## config.mk

```make
export PLATFORM = asap7
export DESIGN_NAME = fetch_ctrl
export DESIGN_NICKNAME = d
export VERILOG_FILES = /design/src/rtl/fetch_ctrl.sv
export SDC_FILE = /design/constraint.sdc
export NUM_CORES = 1
export LEC_CHECK = 0
export ABC_AREA = 0
export BUFFER_PORTS_ARGS = -buffer_cell BUFx2_ASAP7_75t_R
export CAP_MARGIN = 10
export CORE_MARGIN = 2
export CORE_UTILIZATION = 45
export CORNER = BC
export DETAILED_ROUTE_END_ITERATION = 8
export PLACE_DENSITY = 0.67
export SYNTH_ARGS = -nofsm -noshare
export SYNTH_HDL_FRONTEND = slang
export SYNTH_SLANG_ARGS = --single-unit
export TNS_END_PERCENT = 50
```

## constraint.sdc

```tcl
# times in ps, capacitances in fF
create_clock -name clk -period 355 [get_ports clk]
set_clock_uncertainty 5 [all_clocks]
set_input_delay 71 -clock clk [delete_from_list [all_inputs] [get_ports clk]]
set_output_delay 71 -clock clk [all_outputs]
set_load 5 [all_outputs]
```

## src/rtl/fetch_ctrl.sv

```systemverilog
// fetch_ctrl: instruction-fetch sequencer with a 2-entry prefetch buffer.
// Drives the byte address of a zero-latency instruction memory and captures
// each returned word with its address. Instructions go to decode over a
// valid/ready handshake. The block supports start, redirect with a buffer
// flush, and halt on a sentinel instruction word.
module fetch_ctrl #(
    parameter logic [7:0]  RESET_PC  = 8'h00,
    parameter logic [31:0] HALT_WORD = 32'hFFFF_FFFF,
    parameter int          DEPTH     = 2
) (
    input  logic        clk,
    input  logic        rstN,
    input  logic        startIn,
    output logic [7:0]  pcOut,
    input  logic [31:0] insIn,
    input  logic        redirectIn,
    input  logic [7:0]  redirectPcIn,
    output logic [31:0] insOut,
    output logic [7:0]  insPcOut,
    output logic        validOut,
    input  logic        readyIn,
    output logic        haltedOut,
    output logic        busyOut
);

    typedef enum logic [1:0] {
        IDLE  = 2'd0,
        FETCH = 2'd1,
        HALT  = 2'd2
    } stateT;

    localparam logic [1:0] FULL = 2'd2;

    stateT       state;
    stateT       stateNext;
    logic [7:0]  pcReg;
    logic [7:0]  pcNext;
    logic [1:0]  countReg;
    logic [1:0]  countNext;
    logic        busyReg;
    logic        haltedReg;

    // Buffer slots; slot 0 is always the head presented to decode.
    logic [31:0] bufIns [DEPTH];
    logic [7:0]  bufPc  [DEPTH];

    logic        flush;
    logic        pop;
    logic        canPush;
    logic        push;
    logic        haltHit;
    logic        wrIdx;

    // Handshake and buffer-control decode for the current cycle.
    always_comb begin
        // A redirect outranks everything; IDLE ignores it.
        flush   = redirectIn && (state != IDLE);
        // A pop coinciding with a redirect is discarded, so it is masked here.
        pop     = (countReg != 2'd0) && readyIn && !flush;
        canPush = (state == FETCH) && ((countReg < FULL) || pop);
        push    = !flush && canPush && (insIn != HALT_WORD);
        haltHit = !flush && canPush && (insIn == HALT_WORD);
        // Slot that receives the new word once any pop has shifted the buffer.
        wrIdx   = ((countReg == 2'd1) && !pop) || (countReg == FULL);
    end

    // Next-state, next-PC and next-occupancy computation.
    always_comb begin
        stateNext = state;
        pcNext    = pcReg;
        countNext = countReg + {1'b0, push} - {1'b0, pop};
        case (state)
            IDLE: begin
                if (startIn) begin
                    stateNext = FETCH;
                    pcNext    = RESET_PC;
                end
            end
            FETCH: begin
                if (push) begin
                    pcNext = pcReg + 8'd4;
                end else if (haltHit) begin
                    stateNext = HALT;
                end
            end
            HALT: begin
                stateNext = HALT;
            end
            default: begin
                stateNext = IDLE;
            end
        endcase
        if (flush) begin
            stateNext = FETCH;
            pcNext    = redirectPcIn & 8'hFC;
            countNext = 2'd0;
        end
    end

    // Sequencer state, fetch address and registered status outputs.
    always_ff @(posedge clk or negedge rstN) begin
        if (!rstN) begin
            state     <= IDLE;
            pcReg     <= RESET_PC;
            busyReg   <= 1'b0;
            haltedReg <= 1'b0;
        end else begin
            state     <= stateNext;
            pcReg     <= pcNext;
            busyReg   <= (stateNext == FETCH);
            haltedReg <= (stateNext == HALT);
        end
    end

    // Buffer occupancy counter.
    always_ff @(posedge clk or negedge rstN) begin
        if (!rstN) begin
            countReg <= 2'd0;
        end else begin
            countReg <= countNext;
        end
    end

    // Per-slot storage: load the fetched word, or shift toward the head on a pop.
    for (genvar gi = 0; gi < DEPTH; gi++) begin : gSlot
        if (gi < DEPTH - 1) begin : gShift
            // Slot with a successor: shifts forward when the head is consumed.
            always_ff @(posedge clk or negedge rstN) begin
                if (!rstN) begin
                    bufIns[gi] <= 32'h0;
                    bufPc[gi]  <= 8'h0;
                end else if (push && (wrIdx == 1'(gi))) begin
                    bufIns[gi] <= insIn;
                    bufPc[gi]  <= pcReg;
                end else if (pop) begin
                    bufIns[gi] <= bufIns[gi+1];
                    bufPc[gi]  <= bufPc[gi+1];
                end
            end
        end else begin : gTail
            // Last slot: only ever loaded from memory.
            always_ff @(posedge clk or negedge rstN) begin
                if (!rstN) begin
                    bufIns[gi] <= 32'h0;
                    bufPc[gi]  <= 8'h0;
                end else if (push && (wrIdx == 1'(gi))) begin
                    bufIns[gi] <= insIn;
                    bufPc[gi]  <= pcReg;
                end
            end
        end
    end

    assign pcOut     = pcReg;
    assign insOut    = bufIns[0];
    assign insPcOut  = bufPc[0];
    assign validOut  = (countReg != 2'd0);
    assign busyOut   = busyReg;
    assign haltedOut = haltedReg;

endmodule
```

==> run_results.csv, run 1 <==
group,metric,value,unit
outcome,status,"completed",
clocking,numCtsBuffers,9,
logic_synthesis,yosysTopAreaCellShare,44.3,%
route,drt_first_pass_iters,4,
final_layout,n_fill_cell,861,
logic_synthesis,synth_top_area_cell,"DFFASRHQNx1",
hold_path,hp-class,"in -> reg",
logic_synthesis,yosysMostFrequentCell,"DFFASRHQNx1",
clocking,root_buffer,"BUFx4",
critical_path,r2r_setup_slack,86,ps
placement,portBuffers,89,
route,post-route-drc-count,0,
clocking,cts_num_sinks,86,
job,maxCapViolations,0,
floorplanning,core-area,158,um^2
timing,finalHoldViolCount,0,
grt,grt_pass1_wl,2650,um
placement,gp_congestion,0.545,
logic_synthesis,synth_seq_area_share,44.3,%
critical_path,r2r-end,"insOut[17]$_DFFE_PN0P_",
clocking,clock_path_buffers,2,
route,ant_nets,0,
pwr,p_per_area,18300,nW/um^2
route,routedWlPerCell,2.15,um
logic_synthesis,yosys_warnings,1,
critical_path,required,386,ps
critical_path,cp_max_fo,26,
final_layout,fin_cells,781,
placement,dp_cells,765,
timing,tightest_slew,154,ps
hold_path,whs_path_depth,2,
pwr,p_clk_share,16.6,%
logic_synthesis,netlist_area,73.5,um^2
pwr,switchingPower,0.000553,W
hold_path,holdPathEnd,"bufIns[19]$_DFFE_PN0P_",
pwr,seq_power_share,42.0,%
route,first_iter_violations,148,
clocking,cts_setup_buffers,0,
critical_path,critPathArrivalTime,300,ps
hold_path,hp-start,"insIn[19]",
pwr,leakage,40.7,nW
clocking,hold_buffers,0,
final_layout,area_growth,12.7,%
route,vias_per_cell,6.93,
placement,dp_hpwl,1170,um
grt,grtUsageTotal,7.31,%
floorplanning,die-area,282,um^2
final_layout,drive_gt1_share,32.9,%
clocking,clkLatencyLatePin,50,ps
timing,whs,31.0,ps
floorplanning,io_pins,96,
critical_path,cp_cell_sequence,"NOR2x2, OR4x1, AO21x2, NOR2x1, BUFx3, OA21x2",
grt,grt_pass1_vias,4961,
logic_synthesis,synth_area_leaders,"DFFASRHQNx1, OA21x2, BUFx2",
critical_path,startpoint_type,"flop",
clocking,post_cts_resized,0,
pwr,combPwrFrac,41.4,%
grt,grt_overflow,0,
timing,drv_slew,0,
logic_synthesis,ys_ff_latch,86,
critical_path,crit_start,"countReg[1]$_DFF_PN0_",
timing,max_freq,3710,MHz
pwr,swShare,36.5,%
logic_synthesis,synth_area_per_cell,0.130,um^2
timing,period_share,75.8,%
logic_synthesis,synthTopCellsByCount,"DFFASRHQNx1, INVx1, OA21x2, BUFx2, NAND2x1",
pwr,p_int,0.000960,W
clocking,h-tree-depth,3,
grt,grt_max_degree,45,
critical_path,cpPeakStageDelay,70,ps
logic_synthesis,netlist_instances,567,
final_layout,antennaDiodeCount,0,
critical_path,critPathCaptureType,"flop",
critical_path,crit_type,"reg -> reg",
timing,rsz0062_at_grt,"no",
floorplanning,rows,46,
floorplanning,start_util,46.6,%
logic_synthesis,synth_ff_type,"DFFASRHQNx1",
logic_synthesis,async_flop_share,100,%
critical_path,rr_startpoint,"countReg[1]$_DFF_PN0_",
floorplanning,dieWidth,16.8,um
clocking,cts_tree,"done",
pwr,peakVddDrop,3.85,mV
final_layout,layout.nets,729,
critical_path,r2r_cells,6,
route,vias,5413,
timing,setup_viol,0,
timing,period_needed,269,ps
clocking,clk_transition_reported_paths,20,ps
timing,fin_setup_tns,0,ps
critical_path,crit_slowest_cell,"DFFASRHQNx1",
floorplanning,die_h,16.8,um
logic_synthesis,yosysUniqueCellTypes,33,
route,routed_wl,1680,um
timing,slew_headroom,51.8,%
## through the flow
stage | cell area (um^2) | total power (W) | setup WS [ps] | util, %
finish | 82.8 | 0.00151 | 85.8 | 52.6
global route | 82.8 | 0.00157 | 77.5 | 52.6
CTS | 82.8 | 0.00152 | 90.1 | 52.6
detailed placement | 81.0 | 0.00127 | 77.0 | 51.4
global placement | 81.0 | 0.00127 | 79.0 | 51.4
floorplan | 77.4 | 0.00121 | 115 | -
## power by group through the flow
stage,Combinational [W],Clock [W],Sequential (W)
after detailed placement,0.000627,0,0.000647
after global placement,0.000624,0,0.000644
after floorplan,0.000580,0,0.000629
after CTS,0.000632,0.000253,0.000636
after global routing,0.000658,0.000266,0.000643
final,0.000627,0.000251,0.000635
## worst max-delay path, delay by kind of cell (launching register included)
family	cells	cell delay, ps
buffers and inverters	1	35
AOI/OAI and AO/OA	2	59
and+or+nand+nor	3	78
DFF	1	70
## area by class of cell
type / count / area, um^2 / share of cell area (%)
flip-flops and latches: 86 / 32.6 / 39.4
multi-input cells: 315 / 30.5 / 36.9
repair buffers: 101 / 7.65 / 9.24
tie cells: 90 / 3.94 / 4.75
inverters: 81 / 3.56 / 4.29
well taps: 92 / 2.68 / 3.24
clock buffers: 12 / 1.56 / 1.88
clock inverters: 4 / 0.321 / 0.387
## flip-flops by register name, indices dropped and copies added, names as in the netlist
| signal | cells |
|---|---|
| bufIns | 32 |
| insOut | 32 |
| bufPc | 6 |
| insPcOut | 6 |
| pcOut | 6 |
| countReg | 2 |
| haltedOut | 1 |
| state | 1 |
## logic make-up (layout without fill, tap and decap cells)
logic type | after synthesis | after routing | share of synthesized area [%]
other cells | 2 | 90 | 0.119
simple gates | 169 | 169 | 20.7
flops | 86 | 86 | 44.3
buf+inv | 164 | 198 | 14.0
xor+xnor | 2 | 2 | 0.436
compound gates | 144 | 144 | 20.4
## worst max path at each step
stage / endpoint / slack, ps / depth (start not counted)
after floorplan: bufIns[24]$_DFFE_PN0P_ / 115 / 8
after global placement: insOut[12]$_DFFE_PN0P_ / 79 / 7
after detailed placement: bufIns[28]$_DFFE_PN0P_ / 77 / 7
after CTS: insOut[17]$_DFFE_PN0P_ / 90 / 6
after global routing: insOut[16]$_DFFE_PN0P_ / 78 / 6
final: insOut[17]$_DFFE_PN0P_ / 86 / 6
## metal layers
layer  GRT usage [%]  vias to the layer above  wire length (um)
M7                 0                        -                 0
M6                 0                        0                 0
M5              2.86                        0                79
M4              2.93                       71               191
M3              13.7                      340               772
M2              16.4                     3021               635
M1                 -                     1981                 -
## layout by cell type, fill, tap and decap left out, types with 7 or more instances in the layout
cell	n
AND2x2	15
AND3x1	39
AND4x1	12
AO21x1	31
AO21x2	12
BUFx2	89
BUFx3	10
BUFx4	9
DFFASRHQNx1	86
INVx1	80
NAND2x1	44
OA21x2	69
OR3x1	43
OR4x1	7
TIEHIx1	86
Power figures use the tool's default switching activity.
==> run 2: changes to the inputs <==
--- a/config.mk
+++ b/config.mk
@@ -12,7 +12,7 @@
 export CORE_UTILIZATION = 45
 export CORNER = BC
 export DETAILED_ROUTE_END_ITERATION = 8
-export PLACE_DENSITY = 0.67
+export PLACE_DENSITY = 0.7
 export SYNTH_ARGS = -nofsm -noshare
 export SYNTH_HDL_FRONTEND = slang
 export SYNTH_SLANG_ARGS = --single-unit
==> constraint.sdc (replaced) <==
# times in ps, capacitances in fF
create_clock -name clk -period 242 [get_ports clk]
set_clock_uncertainty 5 [all_clocks]
set_input_delay 48.4 -clock clk [delete_from_list [all_inputs] [get_ports clk]]
set_output_delay 48.4 -clock clk [all_outputs]
set_load 5 [all_outputs]
==> run 2 against run 1 <==
Compared with the run above: non-clock buffer count increased by 8; clock power increased by 47%; fmax increased by 19%; core utilization increased by 0.63 points; sequential share of layout area decreased by 0.47 points; global-route usage decreased by 0.20 points; critical path depth unchanged; highest routed layer unchanged.
==> run_results.csv, run 2 (synthesis gave the netlist of run 1 again) <==
group,metric,value,unit
critical_path,required,272,ps
route,wl_m2,612,um
clocking,cts_tree,"done",
critical_path,critPathCaptureType,"flop",
floorplanning,dieWidth,16.8,um
final_layout,n_fill_cell,873,
timing,slew_headroom,71.2,%
route,vias_per_cell,6.80,
route,drt_first_pass_iters,4,
pwr,power,0.00223,W
final_layout,final_cell_mix,"BUFx2, DFFASRHQNx1, TIEHIx1",
pwr,p_per_area,26600,nW/um^2
route,ant_nets,0,
placement,gp_congestion,0.552,
clocking,cts_setup_buffers,0,
grt,grt_pass1_vias,4991,
clocking,clock_path_buffers,2,
clocking,h-tree-depth,3,
final_layout,layout.nets,737,
critical_path,critPathArrivalTime,256,ps
clocking,root_buffer,"BUFx4",
pwr,leakage,42.1,nW
final_layout,drive_gt1_share,33.6,%
final_layout,area_growth,14.0,%
critical_path,cpPeakStageDelay,60,ps
timing,drv_slew,0,
timing,setup_viol,0,
floorplanning,start_util,46.6,%
clocking,post_cts_resized,0,
critical_path,crit_type,"reg -> reg",
timing,max_freq,4410,MHz
placement,portBuffers,89,
route,post-route-drc-count,0,
route,wl_m4,200,um
clocking,numCtsBuffers,9,
job,maxCapViolations,0,
grt,grt_max_degree,43,
clocking,clkLatencyLatePin,49,ps
hold_path,hp-class,"in -> async",
timing,period_share,93.7,%
pwr,peakVddDrop,5.16,mV
critical_path,path_buf_inv,1,
timing,tightest_slew,92.2,ps
route,m3_length,775,um
placement,dp_hpwl,1210,um
critical_path,startpoint_type,"flop",
outcome,status,"completed",
timing,period_needed,227,ps
timing,fin_setup_tns,0,ps
floorplanning,die_h,16.8,um
critical_path,cp_max_fo,16,
timing,whs,5.62,ps
route,vias,5359,
route,first_iter_violations,110,
floorplanning,core-area,158,um^2
route,routed_wl,1660,um
clocking,clk_transition_reported_paths,19,ps
timing,finalHoldViolCount,0,
final_layout,layout_commonest_cell,"BUFx2",
floorplanning,rows,46,
floorplanning,io_pins,96,
route,routedWlPerCell,2.10,um
critical_path,cp_cell_sequence,"NOR2x1, AND2x2, AND4x1, BUFx3, AND3x1, AO21x2",
grt,grt_overflow,0,
timing,rsz0062_at_grt,"no",
floorplanning,die-area,282,um^2
final_layout,antennaDiodeCount,0,
clocking,hold_buffers,0,
grt,grtUsageTotal,7.11,%
route,highest_layer,"M5",
critical_path,r2r_setup_slack,15,ps
grt,grt_pass1_wl,2610,um
critical_path,crit_slowest_cell,"DFFASRHQNx1",
critical_path,crit_family,"simple AND/OR/NAND/NOR gates",
clocking,cts_num_sinks,86,
## run 2: cell types whose count changed in the layout (fill, tap and decap cells not counted)
cell / previous run / this run
BUFx3: 10 / 13
BUFx6f: 2 / 7
BUFx8: 1 / 2
INVx4: 2 / 0
## run 2: path summary, 6_finish.rpt
check / cells after the start / to / start
max in group asynchronous: 2 / insOut[12]$_DFFE_PN0P_ / rstN
worst min register to register: 1 / bufPc[2]$_DFFE_PN0P_ / bufPc[2]$_DFFE_PN0P_
worst max-delay path: 6 / bufIns[28]$_DFFE_PN0P_ / state[0]$_DFF_PN0_
min in group clk: 2 / pcOut[4]$_DFFE_PN0P_ / redirectPcIn[4]
worst min-delay path: 1 / insOut[27]$_DFFE_PN0P_ / rstN
worst max register to register: 6 / bufIns[28]$_DFFE_PN0P_ / state[0]$_DFF_PN0_
## run 2: worst register-to-register path, delay by kind of cell, from the launching register on
family / cells / stage delay, ps
buffers and inverters: 1 / 28
and+or+nand+nor: 4 / 107
DFF: 1 / 60
AOI/OAI and AO/OA: 1 / 13
## run 2: area by class of cell
cell class / count / area [um^2] / share of cell area (%)
Clock buffer: 13 / 1.74 / 2.07
Inverter: 81 / 3.56 / 4.24
Clock inverter: 2 / 0.146 / 0.174
Multi-Input combinational cell: 315 / 30.5 / 36.4
Tie cell: 90 / 3.94 / 4.70
Timing Repair Buffer: 109 / 8.65 / 10.3
Tap cell: 92 / 2.68 / 3.20
Sequential cell: 86 / 32.6 / 38.9
## run 2: through the flow
stage          utilization (%)  instance area [um^2]  worst slack, ps  cells
3_5_place_dp              52.0                  82.0             10.6    773
2_1_floorplan                -                  77.4             24.9    655
5_1_grt                   53.2                  83.8             7.96    788
6_report                  53.2                  83.8             15.4    788
4_1_cts                   53.2                  83.8             17.3    788
3_3_place_gp              52.0                  82.0             12.8    773
## run 2: power by group
part           leakage [nW]  total [W]  switching (W)  internal (W)
Clock                  1.54   0.000368       0.000182      0.000186
Sequential             10.2   0.000927       0.000126      0.000801
Combinational          30.4   0.000935       0.000493      0.000442
## run 2: routing by layer
metal / track usage [%] / up-vias
M4: 2.86 / 59
M7: 0 / -
M2: 15.6 / 2913
M3: 13.8 / 391
M1: - / 1996
M5: 2.50 / 0
M6: 0 / 0
==> run 3: changes to the inputs <==
--- a/config.mk
+++ b/config.mk
@@ -11,6 +11,7 @@
 export CORE_MARGIN = 2
 export CORE_UTILIZATION = 45
 export CORNER = BC
+export CTS_BUF_LIST = BUFx16f_ASAP7_75t_R
 export DETAILED_ROUTE_END_ITERATION = 8
 export PLACE_DENSITY = 0.7
 export SYNTH_ARGS = -nofsm -noshare
==> run 3 against run 2 <==
Compared with the run above: via count up 0.26%; critical path depth unchanged; fmax down 0.90%; sequential share of layout area down 0.63 points; worst hold slack better by 12 ps; cell area up 1.7%; clock power up 55%; register-to-register slack worse by 2 ps; sequential power up 0.8%; combinational power about the same; wire length up 0.72%; sequential cell count unchanged; highest routed layer unchanged.
==> run_results.csv, run 3 (synthesis gave the netlist of run 1 again) <==
group,metric,value,unit
outcome,status,"completed",
clocking,hold_buffers,0,
critical_path,cp_max_fo,42,
pwr,peakVddDrop,6.59,mV
clocking,root_buffer,"BUFx16f",
clocking,post_cts_resized,0,
clocking,clock_path_buffers,2,
floorplanning,start_util,46.6,%
critical_path,startpoint_type,"flop",
clocking,clkLatencyLatePin,38,ps
floorplanning,io_pins,96,
route,vias_per_cell,6.82,
route,wl_m4,207,um
final_layout,area_growth,15.9,%
route,m3_length,784,um
timing,slew_headroom,70.9,%
route,post-route-drc-count,0,
grt,grt_overflow,0,
timing,fin_setup_tns,0,ps
critical_path,critPathCaptureType,"flop",
clocking,h-tree-depth,3,
critical_path,required,260,ps
pwr,leakage,43.7,nW
final_layout,final_cell_mix,"BUFx2, DFFASRHQNx1, TIEHIx1",
hold_path,hp-class,"in -> async",
timing,rsz0062_at_grt,"no",
final_layout,layout_commonest_cell,"BUFx2",
clocking,cts_tree,"done",
route,vias,5373,
floorplanning,core-area,158,um^2
final_layout,final_core_util,54.1,%
grt,grt_max_degree,43,
timing,setup_viol,0,
placement,portBuffers,89,
timing,max_freq,4370,MHz
final_layout,multi_input_area,30.5,um^2
final_layout,seq_area,32.6,um^2
floorplanning,dieWidth,16.8,um
clocking,cts_num_sinks,86,
timing,period_share,94.5,%
route,drt_first_pass_iters,4,
floorplanning,die-area,282,um^2
final_layout,layout.nets,737,
timing,tightest_slew,93.1,ps
critical_path,critPathArrivalTime,247,ps
clocking,clk_transition_reported_paths,9,ps
grt,grt_pass1_wl,2620,um
critical_path,crit_type,"reg -> reg",
timing,drv_slew,0,
pwr,p_per_area,28600,nW/um^2
job,maxCapViolations,0,
route,routedWlPerCell,2.12,um
route,routed_wl,1670,um
route,first_iter_violations,110,
clocking,numCtsBuffers,9,
final_layout,n_fill_cell,865,
final_layout,drive_gt1_share,33.6,%
grt,grtUsageTotal,7.14,%
placement,gp_congestion,0.552,
timing,period_needed,229,ps
timing,finalHoldViolCount,0,
final_layout,antennaDiodeCount,0,
route,wl_m2,610,um
floorplanning,rows,46,
floorplanning,die_h,16.8,um
clocking,cts_setup_buffers,0,
placement,dp_hpwl,1210,um
route,ant_nets,0,
grt,grt_pass1_vias,4995,
==> run 3: cell count changes in the layout (fill, tap and decap cells not counted), sizes merged <==
cell  change
BUF       -4
INV       +4
==> run 3: metrics by stage <==
step / instance area (um^2) / instances / power (W) / worst slack [ps] / hold WS [ps]
CTS: 85.2 / 788 / 0.00245 / 18.1 / 19.0
global route: 85.2 / 788 / 0.00252 / 8.97 / 18.8
detailed placement: 82.0 / 773 / 0.00188 / 10.6 / 34.0
floorplan: 77.4 / 655 / 0.00177 / 24.9 / 26.5
finish: 85.2 / 788 / 0.00244 / 13.3 / 17.5
global placement: 82.0 / 773 / 0.00187 / 12.8 / 33.8
==> run 3: metal layers <==
| layer | GRT usage, % | vias to the layer above | part of all wire (%) |
|---|---|---|---|
| M3 | 13.9 | 381 | 47 |
| M6 | 0 | 0 | 0 |
| M7 | 0 | - | 0 |
| M2 | 15.6 | 2934 | 37 |
| M5 | 2.25 | 0 | 4.0 |
| M4 | 3.19 | 62 | 12 |
| M1 | - | 1996 | - |
==> run 3: final cells by class <==
cell class / instances / share of cell area (%)
tie cells: 90 / 4.62
clock buffers: 9 / 3.39
inverters: 81 / 4.17
flip-flops and latches: 86 / 38.3
repair buffers: 109 / 10.1
well taps: 92 / 3.15
multi-input cells: 315 / 35.8
clock inverters: 6 / 0.445
==> run 3: power by group <==
group	switching [W]	total, W	internal, W
combinational	0.000493	0.000935	0.000442
sequential	0.000126	0.000934	0.000808
clock	0.000224	0.000570	0.000346
total	0.000843	0.00244	0.00160
==> run 3: final timing paths <==
check | startpoint | to | slack (ps) | cells after the start
min in group clk | redirectPcIn[4] | pcOut[4]$_DFFE_PN0P_ | 23 | 2
hold reg to reg | bufPc[2]$_DFFE_PN0P_ | bufPc[2]$_DFFE_PN0P_ | 34 | 1
setup / recovery | state[0]$_DFF_PN0_ | insOut[13]$_DFFE_PN0P_ | 13 | 6
setup reg to reg | state[0]$_DFF_PN0_ | insOut[13]$_DFFE_PN0P_ | 13 | 6
hold / removal | rstN | insOut[27]$_DFFE_PN0P_ | 17 | 1
max in group asynchronous | rstN | insOut[12]$_DFFE_PN0P_ | 145 | 2
==> run 3: critical path, stage by stage (launching register included) <==
cell	delay, ps
DFFASRHQNx1	57
NAND2x2	23
AOI221x1	23
BUFx6f	29
NAND2x1	19
OA21x2	18
OA21x2	15
